<file path="src/rtl/pcgen.sv">
// ============================================================================
// Module   : pcgen
// Purpose  : Registered next-PC generator for the fetch stage. Holds the
//            architectural fetch PC, presents it to instruction fetch over a
//            valid/ready handshake, arbitrates prioritised redirect channels
//            (channel 0 highest) and tags every request with an epoch so that
//            downstream stages can discard wrong-path responses.
// Ports    : clk               - clock, rising edge
//            resetn            - asynchronous active-low reset
//            redirect_valid    - per-channel redirect request
//            redirect_pc       - per-channel target, channel i in [64*i +: 64]
//            fetch_ready       - fetch accepts the current request
//            fetch_valid       - request valid
//            fetch_pc          - request PC
//            fetch_epoch       - epoch tag of the current request
//            fetch_misalign    - fetch_pc not INST_BYTES-aligned
//            perf_redirect_cnt - (PCGEN_PERF_EN) per-channel win counters
//            perf_stall_cnt    - (PCGEN_PERF_EN) valid & !ready cycle counter
// Options  : define PCGEN_PERF_EN to add the saturating performance counters.
// Revision : 1.0 - initial release
// ============================================================================
`default_nettype none

module pcgen #(
  parameter int          NUM_REDIRECT = 2,
  parameter logic [63:0] RESET_PC     = 64'h8000_0000,
  parameter int          INST_BYTES   = 4,
  parameter int          EPOCH_W      = 2
) (
  input  logic                      clk,
  input  logic                      resetn,
  input  logic [NUM_REDIRECT-1:0]   redirect_valid,
  input  logic [64*NUM_REDIRECT-1:0] redirect_pc,
  input  logic                      fetch_ready,
  output logic                      fetch_valid,
  output logic [63:0]               fetch_pc,
  output logic [EPOCH_W-1:0]        fetch_epoch,
`ifdef PCGEN_PERF_EN
  output logic [32*NUM_REDIRECT-1:0] perf_redirect_cnt,
  output logic [31:0]               perf_stall_cnt,
`endif
  output logic                      fetch_misalign
);

  localparam logic [63:0] PC_INC = 64'(INST_BYTES);

  // IDLE presents nothing; RUN is left only through reset.
  typedef enum logic [0:0] {
    IDLE = 1'b0,
    RUN  = 1'b1
  } state_t;

  state_t               state_q;
  logic [63:0]          pc_q;
  logic [EPOCH_W-1:0]   epoch_q;

  logic                    redir_any;
  logic [NUM_REDIRECT-1:0] redir_win;
  logic [63:0]             redir_target;

  // Fixed-priority arbitration: scanning from the top down lets the lowest
  // requesting index overwrite any higher one. Losing channels are dropped.
  always_comb begin
    redir_win    = '0;
    redir_target = '0;
    for (int i = NUM_REDIRECT - 1; i >= 0; i--) begin
      if (redirect_valid[i]) begin
        redir_win    = '0;
        redir_win[i] = 1'b1;
        redir_target = redirect_pc[64*i +: 64];
      end
    end
    redir_any = |redirect_valid;
  end

  // A redirect wins over sequential advance regardless of fetch_ready and
  // even in IDLE; an accepted request in the same cycle already went out
  // with the old epoch, so only the following request sees the target.
  always_ff @(posedge clk or negedge resetn) begin
    if (!resetn) begin
      state_q <= IDLE;
      pc_q    <= RESET_PC;
      epoch_q <= '0;
    end else begin
      state_q <= RUN;
      if (redir_any) begin
        pc_q    <= redir_target;
        epoch_q <= epoch_q + EPOCH_W'(1);
      end else if ((state_q == RUN) && fetch_ready) begin
        pc_q    <= pc_q + PC_INC;
      end
    end
  end

  assign fetch_valid    = (state_q == RUN);
  assign fetch_pc       = pc_q;
  assign fetch_epoch    = epoch_q;
  assign fetch_misalign = ((pc_q % PC_INC) != 64'd0);

`ifdef PCGEN_PERF_EN
  logic [31:0] stall_cnt_q;

  generate
    for (genvar g = 0; g < NUM_REDIRECT; g++) begin : g_perf_ch
      logic [31:0] win_cnt_q;

      always_ff @(posedge clk or negedge resetn) begin
        if (!resetn) begin
          win_cnt_q <= '0;
        end else if (redir_win[g] && (win_cnt_q != 32'hFFFF_FFFF)) begin
          win_cnt_q <= win_cnt_q + 32'd1;
        end
      end

      assign perf_redirect_cnt[32*g +: 32] = win_cnt_q;
    end
  endgenerate

  always_ff @(posedge clk or negedge resetn) begin
    if (!resetn) begin
      stall_cnt_q <= '0;
    end else if (fetch_valid && !fetch_ready && (stall_cnt_q != 32'hFFFF_FFFF)) begin
      stall_cnt_q <= stall_cnt_q + 32'd1;
    end
  end

  assign perf_stall_cnt = stall_cnt_q;
`endif

endmodule

`default_nettype wire

</file>
<file path="config.mk">
export PLATFORM = asap7
export DESIGN_NAME = pcgen
export DESIGN_NICKNAME = d
export VERILOG_FILES = /design/src/rtl/pcgen.sv
export SDC_FILE = /design/constraint.sdc
export NUM_CORES = 1
export LEC_CHECK = 0
export BUFFER_PORTS_ARGS = -buffer_cell BUFx3_ASAP7_75t_R
export CORE_ASPECT_RATIO = 1.75
export CORE_MARGIN = 1.2
export CORE_UTILIZATION = 54
export CORNER = TC
export DETAILED_ROUTE_END_ITERATION = 16
export MAX_ROUTING_LAYER = M5
export PLACE_DENSITY = 0.83
export SLEW_MARGIN = 20
export SYNTH_ARGS = -nofsm -noshare
export SYNTH_HDL_FRONTEND = slang
export SYNTH_SLANG_ARGS = --single-unit
</file>
<file path="constraint.sdc">
# times in ps, capacitances in fF
create_clock -name clk -period 413 [get_ports clk]
set_input_delay 20.65 -clock clk [delete_from_list [all_inputs] [get_ports clk]]
set_output_delay 20.65 -clock clk [all_outputs]
set_load 5 [all_outputs]
</file>
==> results of run 1 <==
stage by stage:
| stage | total power [mW] | instance area (um^2) |
|---|---|---|
| floorplan | 0.454 | 87.7 |
| global placement | 0.555 | 107 |
| detailed placement | 0.560 | 107 |
| CTS | 0.702 | 111 |
| global route | 0.726 | 111 |
| finish | 0.708 | 111 |
per-layer routing:
metal | routed length, um | up-vias | share of wire
M1 | - | 2998 | -
M2 | 730 | 4433 | 0.27
M3 | 1430 | 866 | 0.53
M4 | 366 | 162 | 0.14
M5 | 175 | 0 | 0.065
M6 | 0 | 0 | 0
M7 | 0 | - | 0
logic make-up (layout without fill, tap and decap cells):
group | Yosys count | in the layout | synth area share
other | 1 | 68 | 0.000516
DFF | 67 | 67 | 0.300
AOI/OAI and AO/OA | 230 | 230 | 0.362
buffers and inverters | 181 | 402 | 0.111
xor gates and xnor gates | 5 | 5 | 0.00946
and+or+nand+nor | 192 | 192 | 0.218
power by group:
group,switching (mW),leakage [nW],internal (mW)
sequential,0.0466,12.3,0.204
combinational,0.166,63.4,0.149
clock,0.0793,2.11,0.0630
total,0.292,77.9,0.415
area by class of cell:
cell class / count / share of cell area
tie: 68 / 0.0268
inverter: 134 / 0.0528
clock inverter: 5 / 0.00381
clock buffer: 11 / 0.0117
sequential: 67 / 0.229
tap: 120 / 0.0315
timing repair buffer: 252 / 0.195
multi-input combinational: 427 / 0.450
sequential cells by signal, summed over array words and instances, names as in the netlist:
| name | cells |
|---|---|
| fetch_pc | 64 |
| fetch_epoch | 2 |
| fetch_valid | 1 |
worst min-delay path by stage:
stage | start | end | slack [ps] | depth (start not counted)
2_1_floorplan | resetn | fetch_pc[31] | -6 | 0
3_3_place_gp | resetn | fetch_pc[3] | 45 | 1
3_5_place_dp | resetn | fetch_pc[2] | 44 | 1
4_1_cts | redirect_pc[83] | fetch_pc[19] | 0.03 | 3
5_1_grt | redirect_pc[115] | fetch_pc[51] | 0.3 | 4
6_report | redirect_pc[119] | fetch_pc[55] | -0.4 | 4
cell usage in the layout (no fill, tap or decap), drive strengths merged, types with 14 or more instances in the layout:
cell type,n
BUF,263
OA211,22
NOR2,26
OA222,18
DFFASRHQN,67
OR4,45
OA21,31
AND2,18
OR2,20
AO21,49
OR3,33
AO221,34
OR5,17
INV,139
TIEHI,68
AOI221,14
NAND2,17
worst min-delay path, cell delays in order:
cell,delay [ps]
BUFx3,14
INVx1,6
AO221x1,26
AOI221x1,16
==> results.json, run 1 <==
{
  "cts_root_buffer": "BUFx4",
  "postSynthCellCount": 676,
  "finClkSkew_ps": 5.04,
  "p_leak_nw": 77.9,
  "grt-ovfl-total": 0,
  "crit_family": "simple AND/OR/NAND/NOR gates",
  "yosysTopAreaCell": "DFFASRHQNx1",
  "cts_tree": "built",
  "grt_start_max_net_pins": 44,
  "initial_utilization": 0.557,
  "vias": 8459,
  "final_hold_viol_count": 2,
  "yosys_register_bits": 67,
  "die_area_um2": 225,
  "endpoint_kind": "flip-flop",
  "drc": 0,
  "htree_levels": 3,
  "multi_input_area_um2": 50.0,
  "path_depth": 5,
  "timing.rr.end": "fetch_pc[56]",
  "ir_drop_mv": 2.02,
  "dp.cells": 1033,
  "grt_util_all_layers": 0.185,
  "synth_flop_cell": "DFFASRHQNx1",
  "required_ps": 460,
  "clk_pin_slew_worst_paths_ps": 27,
  "yosys-top-cells-count": "INVx1 (134), DFFASRHQNx1 (67), AO21x1 (49)",
  "wl_per_cell_um": 2.50,
  "fin_crit_ps": 368,
  "final_util": 0.730,
  "hold_ws_ps": -0.372,
  "finalSetupViolations": 0,
  "port_buffers": 200,
  "relSlewSlack": 0.378,
  "path_class": "flip-flop to flip-flop",
  "timing.final.crit_share": 0.892,
  "violations": "negative hold slack",
  "top_usage_layer": "M3",
  "regArea_um2": 25.4,
  "core.rowCount": 60,
  "final_cell_count_no_fill": 1084,
  "crit_arrival_ps": 416,
  "synth_area_leaders": "DFFASRHQNx1 (30%), INVx1 (6.9%), AO221x1 (5.8%)",
  "final_net_count": 1092,
  "wirelength_mm": 2.71,
  "cts_resized": 0,
  "cp-endpoint": "fetch_pc[56]",
  "critPathLaunchType": "flip-flop",
  "drtAntennaViolNets": 0,
  "grt_first_pass_wirelength_mm": 4.08,
  "cts_buffers": 9,
  "rsz0062_at_grt": "false",
  "powerDensity_nw_per_um2": 6370,
  "synthDistinctLibCells": 38,
  "drtPass1Iterations": 4,
  "synth_top_area_share": 0.300,
  "fmax_mhz": 2710,
  "crit_buf_inv": 0,
  "use_m4": 0.0403,
  "die_w_um": 11.9,
  "maxSlewViolCount": 0,
  "status": "finished, violations left",
  "avgSynthCellArea_um2": 0.125,
  "ff2ff_setup_slack_ps": 45,
  "timing.rr.start": "fetch_pc[3]",
  "crit_start": "fetch_pc[3]",
  "yosysSeqAreaShare": 0.300,
  "dpl.hpwl_mm": 2.07,
  "gr-usage-m2": 0.270,
  "fillers": 822,
  "coreArea_um2": 152,
  "fin_ws_ps": 44.7,
  "grt_pass1_vias": 8040,
  "drive_above_1_share": 0.423,
  "clock-sinks": 67,
  "worst_pin_slew_ps": 199,
  "antenna_cells": 0,
  "cp_max_fo": 13,
  "maxCapViolCount": 0,
  "path_cells": "OR5x1 -> OR4x1 -> NOR3x1 -> AND4x1 -> OA22x2",
  "clock_path_buffers": 2,
  "async_flop_share": 1.00,
  "critPathMaxStageDelay_ps": 78,
  "tns_ps": 0,
  "io_pins": 201,
  "synth_most_common_cell": "INVx1",
  "clk_latency_ps": 66,
  "fp.dieH_um": 19.0,
  "gp_congestion": 0.716,
  "drtIter0Drc": 307,
  "grtUsagem3": 0.318,
  "viasPerCell": 7.80,
  "cpMaxStageDelayCell": "DFFASRHQNx1",
  "cts_hold_buf": 30,
  "hold_path_class": "primary input to flip-flop",
  "yosys_warnings": 1,
  "synth_area_um2": 84.8,
  "dp_worst_setup_slack_ps": 57.2,
  "area_growth_pct": 31.0,
  "post-cts-setup-buffers": 0,
  "reg2regPathDepth": 5
}
No activity file was read; power rests on OpenSTA's default activity.
==> run 2, diff against run 1 <==
- ABC_AREA: default -> 1
- CORE_UTILIZATION: 54 -> 56
- PLACE_DENSITY: 0.83 -> 0.84
- RECOVER_POWER: default -> 25
==> run 2 against run 1 <==
Against the previous run: the flow now finishes without violations; maximum frequency grew 14%; via count grew 7.0%; routed wire length grew 4.5%; die area grew 12%.
==> results.json, run 2 <==
{
  "postSynthCellCount": 887,
  "largest_reg_flops": 64,
  "core.rowCount": 65,
  "powerDensity_nw_per_um2": 5560,
  "dpl.hpwl_mm": 2.21,
  "reg2regPathDepth": 9,
  "synth_top_area_share": 0.253,
  "io_pins": 201,
  "area_growth_pct": 31.2,
  "timing.rr.end": "fetch_pc[62]",
  "wl_per_cell_um": 2.06,
  "yosys_register_bits": 67,
  "grt-ovfl-total": 0,
  "cts_buffers": 9,
  "yosysTopAreaCell": "DFFASRHQNx1",
  "crit_family": "simple AND/OR/NAND/NOR gates",
  "status": "complete, no violations",
  "wirelength_mm": 2.83,
  "coreArea_um2": 176,
  "crit_buf_inv": 0,
  "maxCapViolCount": 0,
  "cpMaxStageDelayCell": "DFFASRHQNx1",
  "clock_path_buffers": 2,
  "yosys-top-cells-count": "NOR2x1 (175), NAND2x1 (125), AOI21x1 (117)",
  "fin_crit_ps": 322,
  "grt_pass1_vias": 8833,
  "post-cts-setup-buffers": 0,
  "finalSetupViolations": 0,
  "fp.dieH_um": 20.1,
  "grt_start_max_net_pins": 68,
  "cts_root_buffer": "BUFx4",
  "p_leak_nw": 95.3,
  "yosys_warnings": 1,
  "avgSynthCellArea_um2": 0.113,
  "grt_first_pass_wirelength_mm": 4.33,
  "final_common_cell": "BUFx3",
  "finClkSkew_ps": 4.45,
  "clk_pin_slew_worst_paths_ps": 24,
  "die_area_um2": 252,
  "maxSlewViolCount": 0,
  "hold_path_depth": 4,
  "synth_most_common_cell": "NOR2x1",
  "initial_utilization": 0.570,
  "path_depth": 9,
  "fin_ws_ps": 90.6,
  "synthDistinctLibCells": 28,
  "yosysSeqAreaShare": 0.253,
  "final_util": 0.747,
  "hold_ws_ps": 3.08,
  "timing.final.crit_share": 0.781,
  "clock-sinks": 67,
  "hold_path_end": "fetch_pc[50]",
  "vias": 9052,
  "hold_path_class": "primary input to flip-flop",
  "ir_drop_mv": 2.41,
  "final_cell_mix": "BUFx3 (204), NOR2x1 (175), NAND2x1 (125)",
  "rsz0062_at_grt": "false",
  "path_cells": "NOR2x2 -> NAND2x2 -> NOR2x2 -> NAND2x2 -> NOR2x2 -> NAND2x1 -> AND2x2 -> NAND2x1 -> AOI21x1",
  "cts_hold_buf": 105,
  "drive_above_1_share": 0.391,
  "synth_flop_cell": "DFFASRHQNx1",
  "synth_area_um2": 100,
  "gp_congestion": 0.712,
  "htree_levels": 3,
  "viasPerCell": 6.59,
  "clk_latency_ps": 64,
  "synth_area_leaders": "DFFASRHQNx1 (25%), NOR2x1 (15%), AOI21x1 (14%)",
  "worst_pin_slew_ps": 188,
  "drtAntennaViolNets": 0,
  "antenna_cells": 0,
  "dp_worst_setup_slack_ps": 95.7,
  "finalPower_mw": 0.732,
  "timing.rr.start": "fetch_pc[2]",
  "cts_tree": "built",
  "critPathMaxStageDelay_ps": 72,
  "async_flop_share": 1.00,
  "relSlewSlack": 0.412,
  "cp_max_fo": 9,
  "crit_arrival_ps": 368,
  "ff2ff_setup_slack_ps": 91,
  "port_buffers": 200,
  "required_ps": 459,
  "die_w_um": 12.5,
  "final_net_count": 1372,
  "drc": 0,
  "tns_ps": 0,
  "endpoint_kind": "flip-flop",
  "cts_resized": 0,
  "critPathLaunchType": "flip-flop",
  "drtIter0Drc": 155,
  "hold_start": "redirect_pc[114]",
  "drtPass1Iterations": 4,
  "crit_top_cell": "NOR2x2",
  "grt_util_all_layers": 0.177,
  "final_hold_viol_count": 0,
  "fmax_mhz": 3100,
  "path_class": "flip-flop to flip-flop"
}
run 2: cell types whose count changed in the layout (fill, tap and decap cells not counted), moves of 18 or more:
cell     before  now
OA21x2       31   52
INVx1       134   84
OA222x2      18    0
NAND2x1      17  125
AOI21x1       3  117
OR4x1        44    0
OR3x1        33   14
NOR2x1       26  175
AND2x2       18   70
OA211x2      22    4
BUFx2        35  113
AO221x1      34    0
run 2: stage by stage:
step | instances | instance area (um^2)
after CTS | 1372 | 132
after global placement | 1251 | 122
after detailed placement | 1251 | 122
after global routing | 1374 | 132
after floorplan | 954 | 103
final | 1374 | 132
run 2: worst register-to-register path: stages, from the launching register on:
cell and delay, ps:
DFFASRHQNx1 72, NOR2x2 26, NAND2x2 30, NOR2x2 28, NAND2x2 36, NOR2x2 36
NAND2x1 30, AND2x2 26, NAND2x1 10, AOI21x1 12
run 2: final cells by class:
type / instances / area (um^2)
clock buffer: 15 / 1.59
clock inverter: 1 / 0.0729
fill: 1007 / 44.5
inverter: 91 / 4.10
multi-input combinational: 686 / 67.6
sequential: 67 / 25.4
tap: 130 / 3.79
tie: 68 / 2.97
timing repair buffer: 316 / 26.2
run 2: logic make-up after synthesis:
logic type | after synthesis | share of synthesized area
buffers and inverters | 133 | 0.0739
AO/OA/AOI/OAI | 262 | 0.288
other | 1 | 0.000435
flip-flops | 67 | 0.253
AND/OR/NAND/NOR | 420 | 0.379
XOR/XNOR | 4 | 0.00639
run 2: routing by layer:
layer,part of all wire,wire (um),track usage
M2,0.27,766,0.242
M6,0,0,-
M7,0,0,-
M5,0.057,162,0.0489
M3,0.57,1630,0.326
M4,0.097,275,0.0323
run 2: how the worst max path moves through the flow:
stage,from,to,slack (ps)
3_5_place_dp,fetch_pc[4],fetch_pc[62],96
4_1_cts,fetch_pc[4],fetch_pc[62],94
2_1_floorplan,fetch_pc[6],fetch_pc[50],119
6_report,fetch_pc[2],fetch_pc[62],91
3_3_place_gp,fetch_pc[18],fetch_pc[62],101
5_1_grt,fetch_pc[18],fetch_pc[62],82
run 2: power breakdown:
part	switching (mW)	internal [mW]	leakage [nW]
sequential	0.0427	0.196	12.3
combinational	0.198	0.158	81.0
clock	0.0694	0.0676	1.97
total	0.310	0.422	95.3
==> run 3, diff against run 2 <==
- ABC_AREA: 1 -> 0
- CORE_UTILIZATION: 56 -> 54
- PLACE_DENSITY: 0.84 -> 0.83
- clock period: 413 -> 310 ps (I/O delays scaled with it)
==> run 3 against run 2 <==
Against the previous run: the flow now finishes with violations (negative setup slack); largest power group unchanged; cell area is 6.2% lower; critical path depth decreased by 2; largest cell class unchanged; routed wire length rose by 4.9%.
==> results.json, run 3 (synthesized netlist as in run 1, its figures left out) <==
{
  "maxSlewViolCount": 0,
  "finalSetupViolations": 15,
  "grt_util_all_layers": 0.203,
  "crit_family": "simple AND/OR/NAND/NOR gates",
  "grt_pass1_vias": 8816,
  "core.rowCount": 60,
  "worst_pin_slew_ps": 180,
  "wl_per_cell_um": 2.42,
  "drive_above_1_share": 0.501,
  "hold_ws_ps": 0.362,
  "final_net_count": 1233,
  "initial_utilization": 0.557,
  "required_ps": 354,
  "final_common_cell": "BUFx3",
  "final_cell_mix": "BUFx3 (314), INVx1 (134), BUFx2 (70)",
  "combPwrFrac": 0.505,
  "path_cells": "OR4x1 -> OR4x2 -> BUFx6f -> BUFx6f -> OR3x1 -> AO221x1 -> AOI22x1",
  "tns_ps": -51.4,
  "finClkSkew_ps": 4.04,
  "clk_pin_slew_worst_paths_ps": 23,
  "endpoint_kind": "flip-flop",
  "dpl.hpwl_mm": 2.23,
  "cp_max_fo": 6,
  "vias": 9174,
  "hold_start": "redirect_pc[49]",
  "clock-sinks": 67,
  "p_sw_mw": 0.399,
  "fp.dieH_um": 19.0,
  "area_growth_pct": 45.8,
  "cts_buffers": 9,
  "final_util": 0.812,
  "clk_latency_ps": 64,
  "grt_first_pass_wirelength_mm": 4.46,
  "timing.rr.start": "fetch_pc[13]",
  "die_w_um": 11.9,
  "cts_tree": "built",
  "p_leak_nw": 97.7,
  "viasPerCell": 7.49,
  "critPathMaxStageDelay_ps": 64,
  "cpMaxStageDelayCell": "DFFASRHQNx1",
  "maxCapViolCount": 0,
  "grt_start_max_net_pins": 39,
  "io_pins": 201,
  "fmax_mhz": 3140,
  "violations": "negative setup slack",
  "intPower_mw": 0.614,
  "power.share.sequential": 0.306,
  "fin_crit_ps": 318,
  "htree_levels": 3,
  "hold_path_class": "primary input to flip-flop",
  "drc": 0,
  "clock_path_buffers": 2,
  "largest_reg_flops": 64,
  "powerDensity_nw_per_um2": 8200,
  "crit_start": "fetch_pc[13]",
  "fin_ws_ps": -8.29,
  "p_sw_frac": 0.394,
  "crit_arrival_ps": 362,
  "crit_top_cell": "BUFx6f",
  "gp_congestion": 0.718,
  "timing.final.crit_share": 1.03,
  "rsz0062_at_grt": "true",
  "p_clk_frac": 0.189,
  "status": "finished, violations left",
  "drtIter0Drc": 308,
  "relSlewSlack": 0.439,
  "wirelength_mm": 2.97,
  "final_hold_viol_count": 0,
  "dp.cells": 1116,
  "path_class": "flip-flop to flip-flop",
  "critPathLaunchType": "flip-flop",
  "ir_drop_mv": 2.86,
  "final_cell_count_no_fill": 1225,
  "cts_root_buffer": "BUFx4",
  "grt-ovfl-total": 0,
  "coreArea_um2": 152,
  "crit_buf_inv": 2,
  "die_area_um2": 225,
  "drtAntennaViolNets": 0,
  "port_buffers": 200,
  "drtPass1Iterations": 4,
  "antenna_cells": 0
}
[run 3: changes by cell type in the layout (fill, tap and decap cells not counted), sizes merged, moves of 20 or more]
cell	before	now
AND2	70	18
AO221	0	34
AOI21	117	3
BUF	331	405
INV	92	137
NAND2	130	17
NOR2	184	26
OA21	52	31
OR3	14	34
OR4	0	45
[run 3: metal layers]
| metal | vias up | global-route usage | routed length, um |
|---|---|---|---|
| M2 | 4772 | 0.277 | 743 |
| M7 | - | - | 0 |
| M5 | 0 | 0.0666 | 213 |
| M4 | 178 | 0.0385 | 383 |
| M3 | 943 | 0.365 | 1630 |
| M1 | 3281 | - | - |
| M6 | 0 | - | 0 |
[run 3: final cells by class]
class	count	area, um^2
tie cells	68	2.97
clock buffers	13	1.55
inverters	134	5.86
well taps	120	3.50
multi-input cells	428	50.3
clock inverters	3	0.233
repair buffers	392	33.8
flip-flops and latches	67	25.4
fillers	718	28.6
[run 3: what timing repair did]
action | in CTS | in global routing
gates cloned | 0 | 1
pin swaps | 9 | 21
hold buffers | 60 | 7
setup buffers | 9 | 16
hold endpoints to repair | 73 | 7
endpoints found under the setup margin | 29 | 34
resized for setup | 3 | 6
[run 3: through the flow]
step           setup slack, ps  total power [mW]  area (um^2)
2_1_floorplan            -39.1             0.605         87.9
3_3_place_gp             -19.6             0.790          114
3_5_place_dp             -21.7             0.797          114
4_1_cts                  -5.29              1.00          121
5_1_grt                  -12.2              1.04          124
6_report                 -8.29              1.01          124
[run 3: power by group through the flow]
stage / clock network [mW] / logic [mW] / registers (mW)
after global placement: 0 / 0.476 / 0.314
after CTS: 0.189 / 0.503 / 0.309
final: 0.192 / 0.512 / 0.310
after detailed placement: 0 / 0.481 / 0.316
after floorplan: 0 / 0.280 / 0.325
after global routing: 0.198 / 0.528 / 0.311
[run 3: worst paths after layout]
kind	depth (start not counted)	slack [ps]	endpoint
min in group asynchronous	5	13	fetch_pc[31]
max in group asynchronous	5	213	fetch_pc[27]
hold reg to reg	2	74	fetch_pc[4]
setup reg to reg	7	-8	fetch_pc[21]
hold / removal	4	0.4	fetch_pc[49]
setup / recovery	7	-8	fetch_pc[21]
[run 3: worst register-to-register path: stages (launching register included)]
cell         delay, ps
DFFASRHQNx1         64
OR4x1               53
OR4x2               62
BUFx6f              28
BUFx6f              19
OR3x1               26
AO221x1             31
AOI22x1             16
